### config.mk
export PLATFORM = ihp-sg13g2
export DESIGN_NAME = fetch_port_arbiter
export DESIGN_NICKNAME = d
export VERILOG_FILES = /design/src/rtl/fetch_port_arbiter.sv
export SDC_FILE = /design/constraint.sdc
export NUM_CORES = 1
export LEC_CHECK = 0
export BUFFER_PORTS_ARGS = -buffer_cell sg13g2_buf_2
export CORE_MARGIN = 25
export CORE_UTILIZATION = 30
export CTS_CLUSTER_SIZE = 4
export DETAILED_ROUTE_END_ITERATION = 10
export PLACE_DENSITY = 0.7
export SLEW_MARGIN = 25
export SYNTH_ARGS = -nofsm -noshare
export SYNTH_HDL_FRONTEND = slang
export SYNTH_SLANG_ARGS = --single-unit
### constraint.sdc
create_clock -name clk -period 2 [get_ports clk]
set_input_delay 0.1 -clock clk [delete_from_list [all_inputs] [get_ports clk]]
set_output_delay 0.1 -clock clk [all_outputs]
set_load 0.02 [all_outputs]
### src/rtl/fetch_port_arbiter.sv
// Two-core fetch arbiter: round-robin token grant onto one shared instruction port,
// with an in-order tracking FIFO that steers responses back and drops flushed ones.
module fetch_port_arbiter #(
  parameter int MAX_OUTSTANDING = 2,
  parameter int DATA_WIDTH      = 32,
  localparam int CW = $clog2(MAX_OUTSTANDING + 1),
  localparam int PW = (MAX_OUTSTANDING > 1) ? $clog2(MAX_OUTSTANDING) : 1
) (
  input  logic                  clk,
  input  logic                  rst,
  input  logic [1:0]            req_valid,
  input  logic [1:0][31:0]      req_addr,
  output logic [1:0]            req_grant,
  input  logic [1:0]            flush,
  output logic [1:0]            resp_valid,
  output logic [DATA_WIDTH-1:0] resp_data,
  output logic                  mem_req,
  output logic [31:0]           mem_addr,
  input  logic                  mem_ready,
  input  logic                  mem_resp_valid,
  input  logic [DATA_WIDTH-1:0] mem_resp_data,
  output logic [CW-1:0]         outstanding,
  output logic                  protocol_error
);

  logic                       token_q, token_d;
  logic [MAX_OUTSTANDING-1:0] id_q, id_d;
  logic [MAX_OUTSTANDING-1:0] killed_q, killed_d;
  logic [PW-1:0]              rd_ptr_q, rd_ptr_d;
  logic [PW-1:0]              wr_ptr_q, wr_ptr_d;
  logic [CW-1:0]              count_q, count_d;
  logic                       perr_q, perr_d;

  logic [1:0] elig_s;
  logic       winner_s;
  logic       push_s;
  logic       pop_s;
  logic       fifo_full_s;
  logic       fifo_empty_s;
  logic       head_id_s;
  logic       head_killed_s;

  // Pointers wrap at MAX_OUTSTANDING, which need not be a power of two.
  function automatic logic [PW-1:0] ptr_inc(input logic [PW-1:0] p);
    if (p == PW'(MAX_OUTSTANDING - 1)) begin
      return {PW{1'b0}};
    end else begin
      return p + PW'(1);
    end
  endfunction

  assign fifo_full_s   = (count_q == CW'(MAX_OUTSTANDING));
  assign fifo_empty_s  = (count_q == {CW{1'b0}});
  assign head_id_s     = id_q[rd_ptr_q];
  assign head_killed_s = killed_q[rd_ptr_q];

  // Eligibility per core; nothing is eligible while in reset.
  always_comb begin
    elig_s = 2'b00;
    if (rst) begin
      elig_s = 2'b00;
    end else begin
      for (int i = 0; i < 2; i++) begin
        elig_s[i] = req_valid[i] & ~flush[i] & mem_ready & ~fifo_full_s;
      end
    end
  end

  // Grant selection and shared-port drive.
  always_comb begin
    req_grant = 2'b00;
    winner_s  = 1'b0;
    case (elig_s)
      2'b01: begin
        winner_s  = 1'b0;
        req_grant = 2'b01;
      end
      2'b10: begin
        winner_s  = 1'b1;
        req_grant = 2'b10;
      end
      2'b11: begin
        winner_s  = token_q;
        req_grant = token_q ? 2'b10 : 2'b01;
      end
      default: begin
        winner_s  = 1'b0;
        req_grant = 2'b00;
      end
    endcase
    mem_req = |req_grant;
    if (mem_req) begin
      mem_addr = req_addr[winner_s];
    end else begin
      mem_addr = 32'h0000_0000;
    end
  end

  assign push_s = mem_req;
  assign pop_s  = ~rst & mem_resp_valid & ~fifo_empty_s;

  // Response steering; a same-cycle flush of the head's core drops it too.
  always_comb begin
    resp_valid = 2'b00;
    if (pop_s && !head_killed_s && !flush[head_id_s]) begin
      resp_valid[head_id_s] = 1'b1;
    end else begin
      resp_valid = 2'b00;
    end
    if (mem_resp_valid) begin
      resp_data = mem_resp_data;
    end else begin
      resp_data = {DATA_WIDTH{1'b0}};
    end
  end

  // Next-state for token, FIFO contents, pointers, occupancy and error flag.
  always_comb begin
    id_d     = id_q;
    killed_d = killed_q;
    rd_ptr_d = rd_ptr_q;
    wr_ptr_d = wr_ptr_q;
    for (int k = 0; k < MAX_OUTSTANDING; k++) begin
      killed_d[k] = killed_q[k] | flush[id_q[k]];
    end
    if (push_s) begin
      token_d            = ~winner_s;
      id_d[wr_ptr_q]     = winner_s;
      killed_d[wr_ptr_q] = 1'b0;
      wr_ptr_d           = ptr_inc(wr_ptr_q);
    end else begin
      token_d = token_q;
    end
    if (pop_s) begin
      rd_ptr_d = ptr_inc(rd_ptr_q);
    end else begin
      rd_ptr_d = rd_ptr_q;
    end
    case ({push_s, pop_s})
      2'b10:   count_d = count_q + CW'(1);
      2'b01:   count_d = count_q - CW'(1);
      default: count_d = count_q;
    endcase
    perr_d = perr_q | (mem_resp_valid & fifo_empty_s);
  end

  // State registers with synchronous reset.
  always_ff @(posedge clk) begin
    if (rst) begin
      token_q  <= 1'b0;
      id_q     <= {MAX_OUTSTANDING{1'b0}};
      killed_q <= {MAX_OUTSTANDING{1'b0}};
      rd_ptr_q <= {PW{1'b0}};
      wr_ptr_q <= {PW{1'b0}};
      count_q  <= {CW{1'b0}};
      perr_q   <= 1'b0;
    end else begin
      token_q  <= token_d;
      id_q     <= id_d;
      killed_q <= killed_d;
      rd_ptr_q <= rd_ptr_d;
      wr_ptr_q <= wr_ptr_d;
      count_q  <= count_d;
      perr_q   <= perr_d;
    end
  end

  assign outstanding    = count_q;
  assign protocol_error = perr_q;

endmodule

* Word level (Yosys, flattened, before mapping)
Index checks and enable logic that the tools add are counted.
** Operators by class
- Reductions and logical operators :: 9
- Muxes and demuxes :: 28
- Order comparisons :: 8
- Add/subtract/negate cells :: 4
- Bitwise gates (word level) :: 20
- Eq/ne operators :: 6
** Operators by type and width (count)
- 32-bit 2-to-1 mux :: 4
- 1-bit 2-to-1 mux :: 14
- 1-bit by 2-bit less-than comparator with 1-bit output (second input constant) :: 6
- 1-bit AND :: 9
- 2-bit == test (second input constant) :: 4
- 2-bit 2-to-1 mux :: 4
- 1-bit inverter :: 6
- 2-bit one-hot mux with 3 select lines :: 1
- 2-bit by 1-bit == test with 1-bit output (second input constant) :: 2
- 1-bit logical AND :: 4
- 2-bit one-hot mux with 2 select lines :: 1
- 1-bit OR :: 3
- 1-bit adder (second input constant) :: 2
- 2-bit by 1-bit adder with 2-bit output (second input constant) :: 1
- 2-bit AND :: 1
- 2-bit bitwise mux :: 1
- 1-bit demux with 1-bit select :: 2
- 1-bit greater-or-equal comparator (second input constant) :: 2
- 1-bit logical NOT :: 2
- 2-bit logical NOT :: 1
- 2-bit inverter :: 1
- 1-bit one-hot mux with 2 select lines :: 1
- 2-bit nonzero test :: 1
- 2-bit OR reduction :: 1
- 2-bit by 1-bit subtractor with 2-bit output (second input constant) :: 1
** Storage, ports and cells
- Register bits after elaboration :: 10
- Word-level logic and storage cells :: 82
- Output and inout bits :: 72
- Input port bits :: 104

* Depth between registers and ports, before layout
Gate-level depths: netlist of the first run.
- Depth after elaboration :: 10
- Mapped depth :: 5
- Depth with buffers taken out :: 4

* Least setup slack after synthesis of the first run
No wires, ideal clock.
- Path kind :: reg2reg
- Start :: register count_q[0] (netlist: outstanding[0])
- End :: register count_q[1] (netlist: outstanding[1])
- Data required time :: 1873 ps
- Arrival :: 829 ps
- Buffers on the path :: 1
- Setup slack :: 1044 ps
- Period minus slack after synthesis :: 956 ps
- Setup time :: 127 ps
- Cell stages (with the launch flop) :: 6
- Cells stage by stage :: dfrbpq_1 > inv_1 > a221oi_1 > buf_4 > and4_1 > nor4_2
** On the way
- Word-level cells in the longest chain between the ends :: 9
- Elaborated cells between the ends (all ways) :: 19
- Classes of those cells :: add/sub (2); eq/ne (6); mux (3); bitwise (5); reduce/logical (3)
** Ends and longest elaborated chain
- from (decl) :: line 31 : logic [CW-1:0] count_q, count_d;
- from (signal assigned) :: line 155 : count_q <= {CW{1'b0}};
- from (signal assigned) :: line 163 : count_q <= count_d;
- 2-bit == test (*) :: line 52 : assign fifo_full_s = (count_q == CW'(MAX_OUTSTANDING));
- 1-bit inverter (*) :: line 64 : elig_s[i] = req_valid[i] & ~flush[i] & mem_ready & ~fifo_full_s;
- 1-bit AND :: line 64
- 2-bit 2-to-1 mux (*) :: line 60 : if (rst) begin
- 2-bit == test / 2-bit by 1-bit == test with 1-bit output (equally long branches) :: line 73 : case (elig_s)
- 2-bit one-hot mux with 3 select lines (*) :: line 73
- 2-bit OR reduction (*) :: line 91 : mem_req = |req_grant;
- via mem_req :: line 17 : output logic mem_req,
- 2-bit by 1-bit == test with 1-bit output / 2-bit == test (equally long branches) :: line 139 : case ({push_s, pop_s})
- 2-bit one-hot mux with 2 select lines / 2-bit nonzero test (equally long branches)
Mark *: on every way through the listed nets, which the timed path passes. The rest lies on a longest branch.
A chain may end at the register's enable or synchronous reset.

* Worst setup path after layout of the first run
- Start :: register count_q[1] (netlist: outstanding[1])
- End :: output port mem_addr[17]
** On the way
- Word-level cells in the longest chain between the ends :: 9
- Elaborated cells between the ends (all ways) :: 14
- Classes of those cells :: eq/ne (4); mux (6); bitwise (3); reduce/logical (1)
** Ends and longest elaborated chain
- 2-bit == test (*) :: line 52
- 1-bit inverter (*) :: line 64
- 1-bit AND :: line 64
- 2-bit 2-to-1 mux (*) :: line 60
- 2-bit == test :: line 73
- 1-bit one-hot mux with 2 select lines :: line 73
- 32-bit 2-to-1 mux (implied by the code) (2 in a row) :: line 93 : mem_addr = req_addr[winner_s];
- 32-bit 2-to-1 mux (*) :: line 92 : if (mem_req) begin
- to (decl) :: line 18 : output logic [31:0] mem_addr,
Every way passes the cells marked *; elsewhere a longest branch is shown, timed or not. The select of a mux whose other input is x is not followed.

==> impl_metrics.csv, run 1 <==
group,metric,value,unit
place,dp.cells,365,
synth,synthFlopType,"dfrbpq_1",
synth,synth_cell_types,28,
final_layout,fin_util,57.03,%
grt,grt_pass1_wl,13980,um
clock_network,clock-sinks,10,
floorplanning,num_io_pins,176,
synth,yosysWarnings,1,
power,p_per_area,166.4,nW/um2
final_layout,synthToLayoutAreaGrowth,77.97,%
run,drv_cap,0,
place,portBuffers,175,
worst_setup_path,cp-end-kind,"output port",
floorplanning,die_area,18000,um2
detailed_routing,wl_per_cell,28.24,um
final_layout,drive_gt1_share,50.82,%
detailed_routing,drt_iter0_drc,143,
place,dpl-instance-area,3738,um2
outcome,outcome,"completed",
hold_path,hold_depth,2,
worst_setup_path,critPathKind,"flip-flop to output port",
place,dp_hpwl,9415,um
floorplanning,chipHeight,134.2,um
timing,fin_crit,1.338,ns
clock_network,clkTransAtPathRegs,0.04,ns
clock_network,clk_latency,0.17,ns
synth,yosysMostFrequentCell,"nor2_1",
detailed_routing,drt_first_pass_iters,4,
worst_setup_path,start_kind,"flip-flop",
floorplanning,row_count,21,
timing,max_slew_margin,79.77,%
clock_network,cts_setup_buffers,0,
grt,grt_usage,7.426,%
final_layout,num_antenna_cells,0,
worst_setup_path,path_max_fanout,8,
grt,first_global_vias,1765,
synth,synth_top_cell_by_area,"dfrbpq_1",
floorplanning,start_util,32.05,%
timing,drv_fanout,0,
timing,drv_slew,0,
synth,yosysSeqAreaShare,23.07,%
worst_setup_path,reg2reg_depth,4,
floorplanning,tapCellCount,0,
clock_network,cts_tree,"built",
floorplanning,core,6630,um2
final_layout,nNetsFinal,474,
synth,postSynthAreaPerCell,11.87,um2
timing,skew,0.003930,ns
worst_setup_path,worstPathRequired,1.90,ns
timing,setup_tns,0,ns
clock_network,ctsHoldBuffers,0,
hold_path,hp-class,"input pin to flip-flop",
place,gp_congestion,0.5559,
power,ir_drop,2.393,mV
power,power.leakage,201.3,nW
grt,grt_start_max_net_pins,9,
synth,yosys-top-cells-count,"nor2_1 (41), and2_1 (34), a22oi_1 (32)",
worst_setup_path,critPathArrivalTime,1.24,ns
detailed_routing,postRouteAntennaNets,0,
final_layout,finalNonFillerCells,368,
timing,layout_worst_path_cycle_share,66.92,%
clock_network,cts_made_buffers,3,
detailed_routing,drt_wl_total,10390,um
final_layout,final_area,3781,um2
timing,setup_viol,0,
grt,grt_overflow,0,
detailed_routing,num_vias,1861,
detailed_routing,viasPerCell,5.057,
timing,worst_pin_slew,0.5071,ns
timing,hold_viol_final,0,
clock_network,clk_path_buf_depth,2,
synth,synthCells,179,
synth,synth_top_area_share,23.07,%
synth,netlist_area,2125,um2
grt,antenna_found_initial,0,
worst_setup_path,reg2reg_setup_slack,0.81,ns
detailed_routing,drc,0,
clock_network,cts-resized-gates,0,
timing,grt_setup_unrepaired,"false",
floorplanning,fp.dieW,134.2,um
clock_network,htreeDepth,1,
clock_network,cts_root_buf,"buf_4",
synth,ys_seq_elements,10,
synth,synth_area_leaders,"dfrbpq_1 (23%), a22oi_1 (16%), and2_1 (15%)",
timing,max_freq,0.7471,GHz
-- worst paths after layout --
path                  start              to
max          outstanding[1]    mem_addr[17]
min                     rst  outstanding[0]
max reg2reg  outstanding[0]  outstanding[1]
min reg2reg  protocol_error  protocol_error
-- metrics by stage --
stage | hold WS (ns) | setup WS (ns) | power, mW
2_1_floorplan | 0.2603 | 1.044 | 0.4121
4_1_cts | 0.09535 | 0.6404 | 0.6342
3_3_place_gp | 0.2734 | 0.7961 | 0.5310
5_1_grt | 0.1054 | 0.5327 | 0.6638
6_report | 0.1019 | 0.6616 | 0.6291
3_5_place_dp | 0.2795 | 0.7702 | 0.5331
-- cells by family after synthesis --
kind of cell           after synthesis  share of synthesized area (%)
AND/OR/NAND/NOR                    100                          40.76
AO/OA/AOI/OAI                       41                          20.96
buffers and inverters               20                          9.228
flip-flops                          10                          23.07
multiplexers                         4                          3.589
XOR/XNOR                             3                          2.051
other                                1                         0.3418
-- registers in the layout, indices dropped and copies added, names as in the netlist --
register / cells
rd_ptr_q: 1
killed_q: 2
protocol_error: 1
outstanding: 2
token_q: 1
id_q: 2
wr_ptr_q: 1
-- cell usage in the layout (no fill, tap or decap) --
master      n
nor2b_1     5
nor2_1     41
a21oi_2     2
nor3_1      4
xor2_1      1
nand2b_2    1
a22oi_1    32
or3_1       1
nand4_1     2
buf_2     177
inv_1       4
and2_1     34
o21ai_1     4
mux2_2      2
and4_1      1
nor4_2      1
xnor2_1     2
a221oi_1    1
dfrbpq_1   10
tiehi      10
buf_4       3
mux2_1      2
a21oi_1     2
buf_1      16
or2_1       1
nand2_2     1
nand2b_1    8
-- layout make-up --
class                   count  area [um2]
fillers                   412        2849
repair buffers            193        1722
multi-input cells         148        1432
flip-flops and latches     10       489.9
tie cells                  10       72.58
clock buffers               3       43.55
inverters                   4       21.77
-- metal layers --
metal | track usage [%] | routed length, um | up-vias
Metal5 | 0 | 0 | -
Metal2 | 22.85 | 7066 | 838
Metal3 | 8.582 | 3099 | 34
Metal4 | 0 | 226 | 0
Metal1 | - | - | 989
-- power breakdown --
part           switching [mW]  internal, mW
Sequential            0.00533         0.283
Combinational           0.120         0.122
Clock                  0.0438        0.0550
Total                   0.169         0.460
-- worst max-delay path, cell delays in order (launching register included) --
cell and delay [ns]:
dfrbpq_1 0.26, nand2b_1 0.18, nand2_2 0.10, buf_1 0.17, buf_1 0.19, nor2_1 0.07, buf_2 0.11
Note: power is estimated with default switching activity, not from simulation.
==> run 2: changes to the inputs <==
clock period = 1.4 ns   (was 2 ns; I/O delays follow)
==> run 2 against run 1 <==
First-iteration DRC count shrank 2.8%. Cell area is 0.48% higher. Sequential power rose by 43%. Clock skew fell by 0.0020 ns. Sequential share of layout area is 0.062 points lower. Core utilization rose by 0.27 points. Non-clock buffer count grew 3. Critical endpoint is now mem_addr[30]. Worst setup slack lost 0.49 ns. Largest cell class unchanged.
==> impl_metrics.csv, run 2 (synthesis results as in run 1) <==
group,metric,value,unit
grt,grt_usage,7.483,%
hold_path,hp-class,"input pin to flip-flop",
floorplanning,die_area,18000,um2
detailed_routing,drt_first_pass_iters,4,
clock_network,clock-sinks,10,
power,pwr-share-seq,46.1,%
timing,drv_slew,0,
power,switching_share,26.41,%
detailed_routing,wl_per_cell,28.24,um
timing,max_freq,0.8143,GHz
clock_network,ctsHoldBuffers,0,
clock_network,cts_tree,"built",
grt,first_global_vias,1775,
timing,max_slew_margin,87.09,%
power,p_clk_share,15.1,%
power,ir_drop,4.365,mV
detailed_routing,drt_iter0_drc,139,
grt,grt_start_max_net_pins,9,
floorplanning,num_io_pins,176,
clock_network,clk_latency,0.17,ns
timing,fin_crit,1.228,ns
clock_network,cts_made_buffers,3,
detailed_routing,postRouteAntennaNets,0,
clock_network,cts_root_buf,"buf_4",
timing,hold_viol_final,0,
worst_setup_path,path_max_fanout,8,
final_layout,final_common_cell,"buf_2",
final_layout,layout_common_cells,"buf_2 (175), nor2_1 (41), and2_1 (34), a22oi_1 (32), buf_1 (21)",
timing,skew,0.001924,ns
grt,grt_pass1_wl,14180,um
floorplanning,chipHeight,134.2,um
timing,setup_tns,0,ns
detailed_routing,wl_metal3,3112,um
hold_path,hold_depth,2,
run,drv_cap,0,
worst_setup_path,critPathKind,"flip-flop to output port",
timing,layout_worst_path_cycle_share,87.72,%
worst_setup_path,start_kind,"flip-flop",
place,gp_congestion,0.5651,
floorplanning,core,6630,um2
clock_network,htreeDepth,1,
grt,grt_overflow,0,
floorplanning,row_count,21,
outcome,outcome,"completed",
worst_setup_path,worstPathRequired,1.33,ns
place,place_ws,0.3384,ns
timing,drv_fanout,0,
worst_setup_path,reg2reg_depth,5,
clock_network,clkTransAtPathRegs,0.04,ns
grt,antenna_found_initial,0,
detailed_routing,drt-metal2-wl,7291,um
final_layout,drive_gt1_share,49.87,%
final_layout,nNetsFinal,477,
detailed_routing,drt_wl_total,10480,um
final_layout,num_antenna_cells,0,
detailed_routing,topRoutingLayerUsed,"Metal4",
clock_network,cts_setup_buffers,0,
final_layout,fin_util,57.31,%
detailed_routing,viasPerCell,4.871,
detailed_routing,drc,0,
place,portBuffers,175,
power,p_per_area,235.2,nW/um2
power,comb_power_share,38.8,%
detailed_routing,num_vias,1807,
timing,setup_viol,0,
timing,worst_pin_slew,0.3237,ns
power,cellInternalPower,0.6574,mW
floorplanning,fp.dieW,134.2,um
timing,grt_setup_unrepaired,"false",
final_layout,synthToLayoutAreaGrowth,78.82,%
detailed_routing,metal4_length,73,um
power,p_switching,0.2360,mW
clock_network,clk_path_buf_depth,2,
timing,setup_slack,0.1719,ns
power,power.leakage,196.3,nW
place,dp_hpwl,9554,um
floorplanning,tapCellCount,0,
floorplanning,start_util,32.05,%
timing,hold_ws,0.09147,ns
worst_setup_path,critPathArrivalTime,1.16,ns
clock_network,cts-resized-gates,0,
worst_setup_path,cp-end-kind,"output port",
## run 2: cell types whose count changed in the layout (fill, tap and decap cells not counted)
cell / delta
buf_1: +5
buf_2: -2
## run 2: per-layer routing
| metal | global-route usage [%] | vias to the layer above |
|---|---|---|
| Metal5 | 0 | - |
| Metal2 | 23.32 | 798 |
| Metal3 | 8.423 | 12 |
| Metal1 | - | 997 |
| Metal4 | 0 | 0 |
## run 2: worst paths after layout
check            startpoint        endpoint  slack, ns
max          outstanding[0]    mem_addr[30]       0.17
min                     rst        wr_ptr_q       0.09
max reg2reg  outstanding[0]         id_q[1]       0.30
min reg2reg  protocol_error  protocol_error       0.28
## run 2: final cells by class
type                            instances  area, um2
Inverter                                4      21.77
Multi-Input combinational cell        148       1432
Tie cell                               10      72.58
Clock buffer                            3      43.55
Timing Repair Buffer                  196       1740
Fill cell                             421       2830
Sequential cell                        10      489.9
## run 2: power by group through the flow
stage	clock, mW	sequential (mW)	combinational (mW)
2_1_floorplan	0	0.417	0.172
3_5_place_dp	0	0.416	0.348
5_1_grt	0.149	0.413	0.379
4_1_cts	0.140	0.412	0.349
6_report	0.135	0.412	0.347
3_3_place_gp	0	0.416	0.344
## run 2: stage by stage
stage,instances,instance area [um2],power (mW)
floorplan,188,2190,0.5888
global placement,368,3756,0.7602
detailed placement,368,3756,0.7637
CTS,371,3799,0.9004
global route,371,3799,0.9411
finish,371,3799,0.8935
## run 2: worst max-delay path, cell delays in order, from the launching register on
cell      delay (ns)
dfrbpq_1        0.25
nand2b_1        0.16
nand2_2         0.13
buf_1           0.13
buf_1           0.12
nor2_1          0.08
buf_2           0.11
==> run 3: changes to the inputs <==
PLACE_DENSITY = 0.73   (was 0.7)
clock period = 1.1 ns   (was 1.4 ns; I/O delays follow)
==> run 3 against run 2 <==
Cell count up 4.9%. Core utilization grew 5.3 points. Clock-buffer cell count stayed put. Wire length grew 5.6%. Cell area is 9.3% higher. Clock skew fell by 0.0016 ns. First-iteration DRC count increased by 5.0%. Sequential share of layout area shrank 1.0 points. Critical path type unchanged.
==> impl_metrics.csv, run 3 (synthesis results as in run 1) <==
group,metric,value,unit
clock_network,clkTransAtPathRegs,0.04,ns
timing,layout_worst_path_cycle_share,95.06,%
floorplanning,row_count,21,
floorplanning,num_io_pins,176,
timing,setup_slack,0.05430,ns
clock_network,clk_path_buf_depth,2,
final_layout,synthToLayoutAreaGrowth,95.47,%
detailed_routing,num_vias,1951,
final_layout,layout_common_cells,"buf_2 (178), nor2_1 (38), and2_1 (34), a22oi_1 (32), buf_1 (23)",
grt,grtUsagemetal4,0,%
clock_network,cts_tree,"built",
worst_setup_path,reg2reg_from,"outstanding[0]",
timing,worst_pin_slew,0.2728,ns
final_layout,multi_input_area,1450,um2
worst_setup_path,r2r_end,"outstanding[1]",
floorplanning,start_util,32.05,%
worst_setup_path,critPathArrivalTime,0.99,ns
final_layout,regArea,493.5,um2
detailed_routing,drt_iter0_drc,146,
clock_network,cts_made_buffers,3,
timing,setup_viol,0,
grt,grt_usage,7.787,%
grt,metal3_usage,8.721,%
worst_setup_path,critPathMaxStageDelay,0.20,ns
place,dp_hpwl,9890,um
timing,skew,0.0002888,ns
hold_path,hp-class,"input pin to flip-flop",
outcome,outcome,"completed",
power,p_per_area,290.0,nW/um2
timing,drv_fanout,0,
worst_setup_path,worstPathRequired,1.04,ns
place,place_ws,0.1052,ns
floorplanning,chipHeight,134.2,um
timing,drv_slew,0,
detailed_routing,wl_per_cell,28.44,um
detailed_routing,drt_wl_total,11060,um
clock_network,ctsHoldBuffers,0,
timing,max_freq,0.9563,GHz
worst_setup_path,start_kind,"flip-flop",
grt,antenna_found_initial,0,
final_layout,nNetsFinal,495,
final_layout,final_common_cell,"buf_2",
worst_setup_path,cpMostUsedCell,"buf_8",
grt,first_global_vias,1901,
grt,grt.busiest_layer,"Metal2",
worst_setup_path,crit_path_cell_trace,"inv_2, a21oi_2, buf_8, buf_1, a22oi_1, nor2_2, buf_8",
power,power.leakage,184.3,nW
clock_network,clk_latency,0.17,ns
worst_setup_path,path_max_fanout,4,
clock_network,clock-sinks,10,
place,dp.cells,378,
floorplanning,die_area,18000,um2
timing,hold_viol_final,0,
detailed_routing,viasPerCell,5.015,
worst_setup_path,cpMaxStageDelayCell,"dfrbpq_2",
place,portBuffers,175,
grt,grt_start_max_net_pins,9,
power,finalPower,1.204,mW
final_layout,drive_gt1_share,53.47,%
final_layout,finalNonFillerCells,389,
hold_path,min_to,"outstanding[0]",
floorplanning,fp.dieW,134.2,um
grt,grt_use_metal2,24.32,%
timing,fin_crit,1.046,ns
worst_setup_path,cp-end-kind,"output port",
clock_network,htreeDepth,1,
power,ir_drop,2.066,mV
hold_path,hold_start,"rst",
grt,grt_overflow,0,
timing,max_slew_margin,89.12,%
timing,grt_setup_unrepaired,"true",
detailed_routing,drt_first_pass_iters,4,
floorplanning,tapCellCount,0,
detailed_routing,drc,0,
hold_path,hold_depth,2,
floorplanning,core,6630,um2
worst_setup_path,reg2reg_setup_slack,0.07,ns
clock_network,cts_root_buf,"buf_4",
final_layout,fillers,391,
detailed_routing,postRouteAntennaNets,0,
final_layout,num_antenna_cells,0,
run,drv_cap,0,
grt,grt_pass1_wl,14820,um
worst_setup_path,reg2reg_depth,5,
worst_setup_path,critPathKind,"flip-flop to output port",
place,gp_congestion,0.5412,
run 3: how the worst max path moves through the flow:
stage / start / cells past startpoint / end
after CTS: token_q / 7 / mem_addr[9]
after detailed placement: flush[1] / 6 / outstanding[1]
after global placement: outstanding[0] / 5 / resp_valid[0]
final: token_q / 7 / mem_addr[9]
after floorplan: outstanding[0] / 5 / outstanding[1]
after global routing: token_q / 5 / mem_addr[7]
run 3: where the power goes:
part,internal [mW],switching (mW)
Sequential,0.515,0.00951
Clock,0.100,0.0795
Combinational,0.266,0.235
Total,0.881,0.324
run 3: cell type report:
class	count	share of cell area, %
sequential	10	11.88
tie	10	1.747
multi-input combinational	148	34.91
inverter	4	0.5679
clock buffer	3	1.048
timing repair buffer	214	49.85
run 3: through the flow:
step	hold WS, ns	instance area, um2	TNS [ns]	util, %
6_report	0.07370	4153	0	62.64
5_1_grt	0.08119	4153	-0.1219	62.64
3_5_place_dp	0.2546	3856	0	58.16
4_1_cts	0.07506	3941	0	59.44
3_3_place_gp	0.2532	3856	0	58.16
2_1_floorplan	0.1703	2190	0	-
run 3: timing repair:
action	4_1_cts	5_1_grt
pin swaps	0	7
endpoints found under the setup margin	17	31
gates resized for setup	6	22
setup buffers	1	7
run 3: per-layer routing:
layer   up-vias  wire length (um)
Metal1     1033                 -
Metal3       43              3081
Metal5        -                 0
Metal4        0               262
Metal2      875              7721
run 3: worst max-delay path: cells and delay by family, from the launching register on:
family | cells | cell delay [ns]
buffers and inverters | 4 | 0.34
flip-flops | 1 | 0.20
AND/OR/NAND/NOR | 1 | 0.08
AO/OA/AOI/OAI | 2 | 0.22
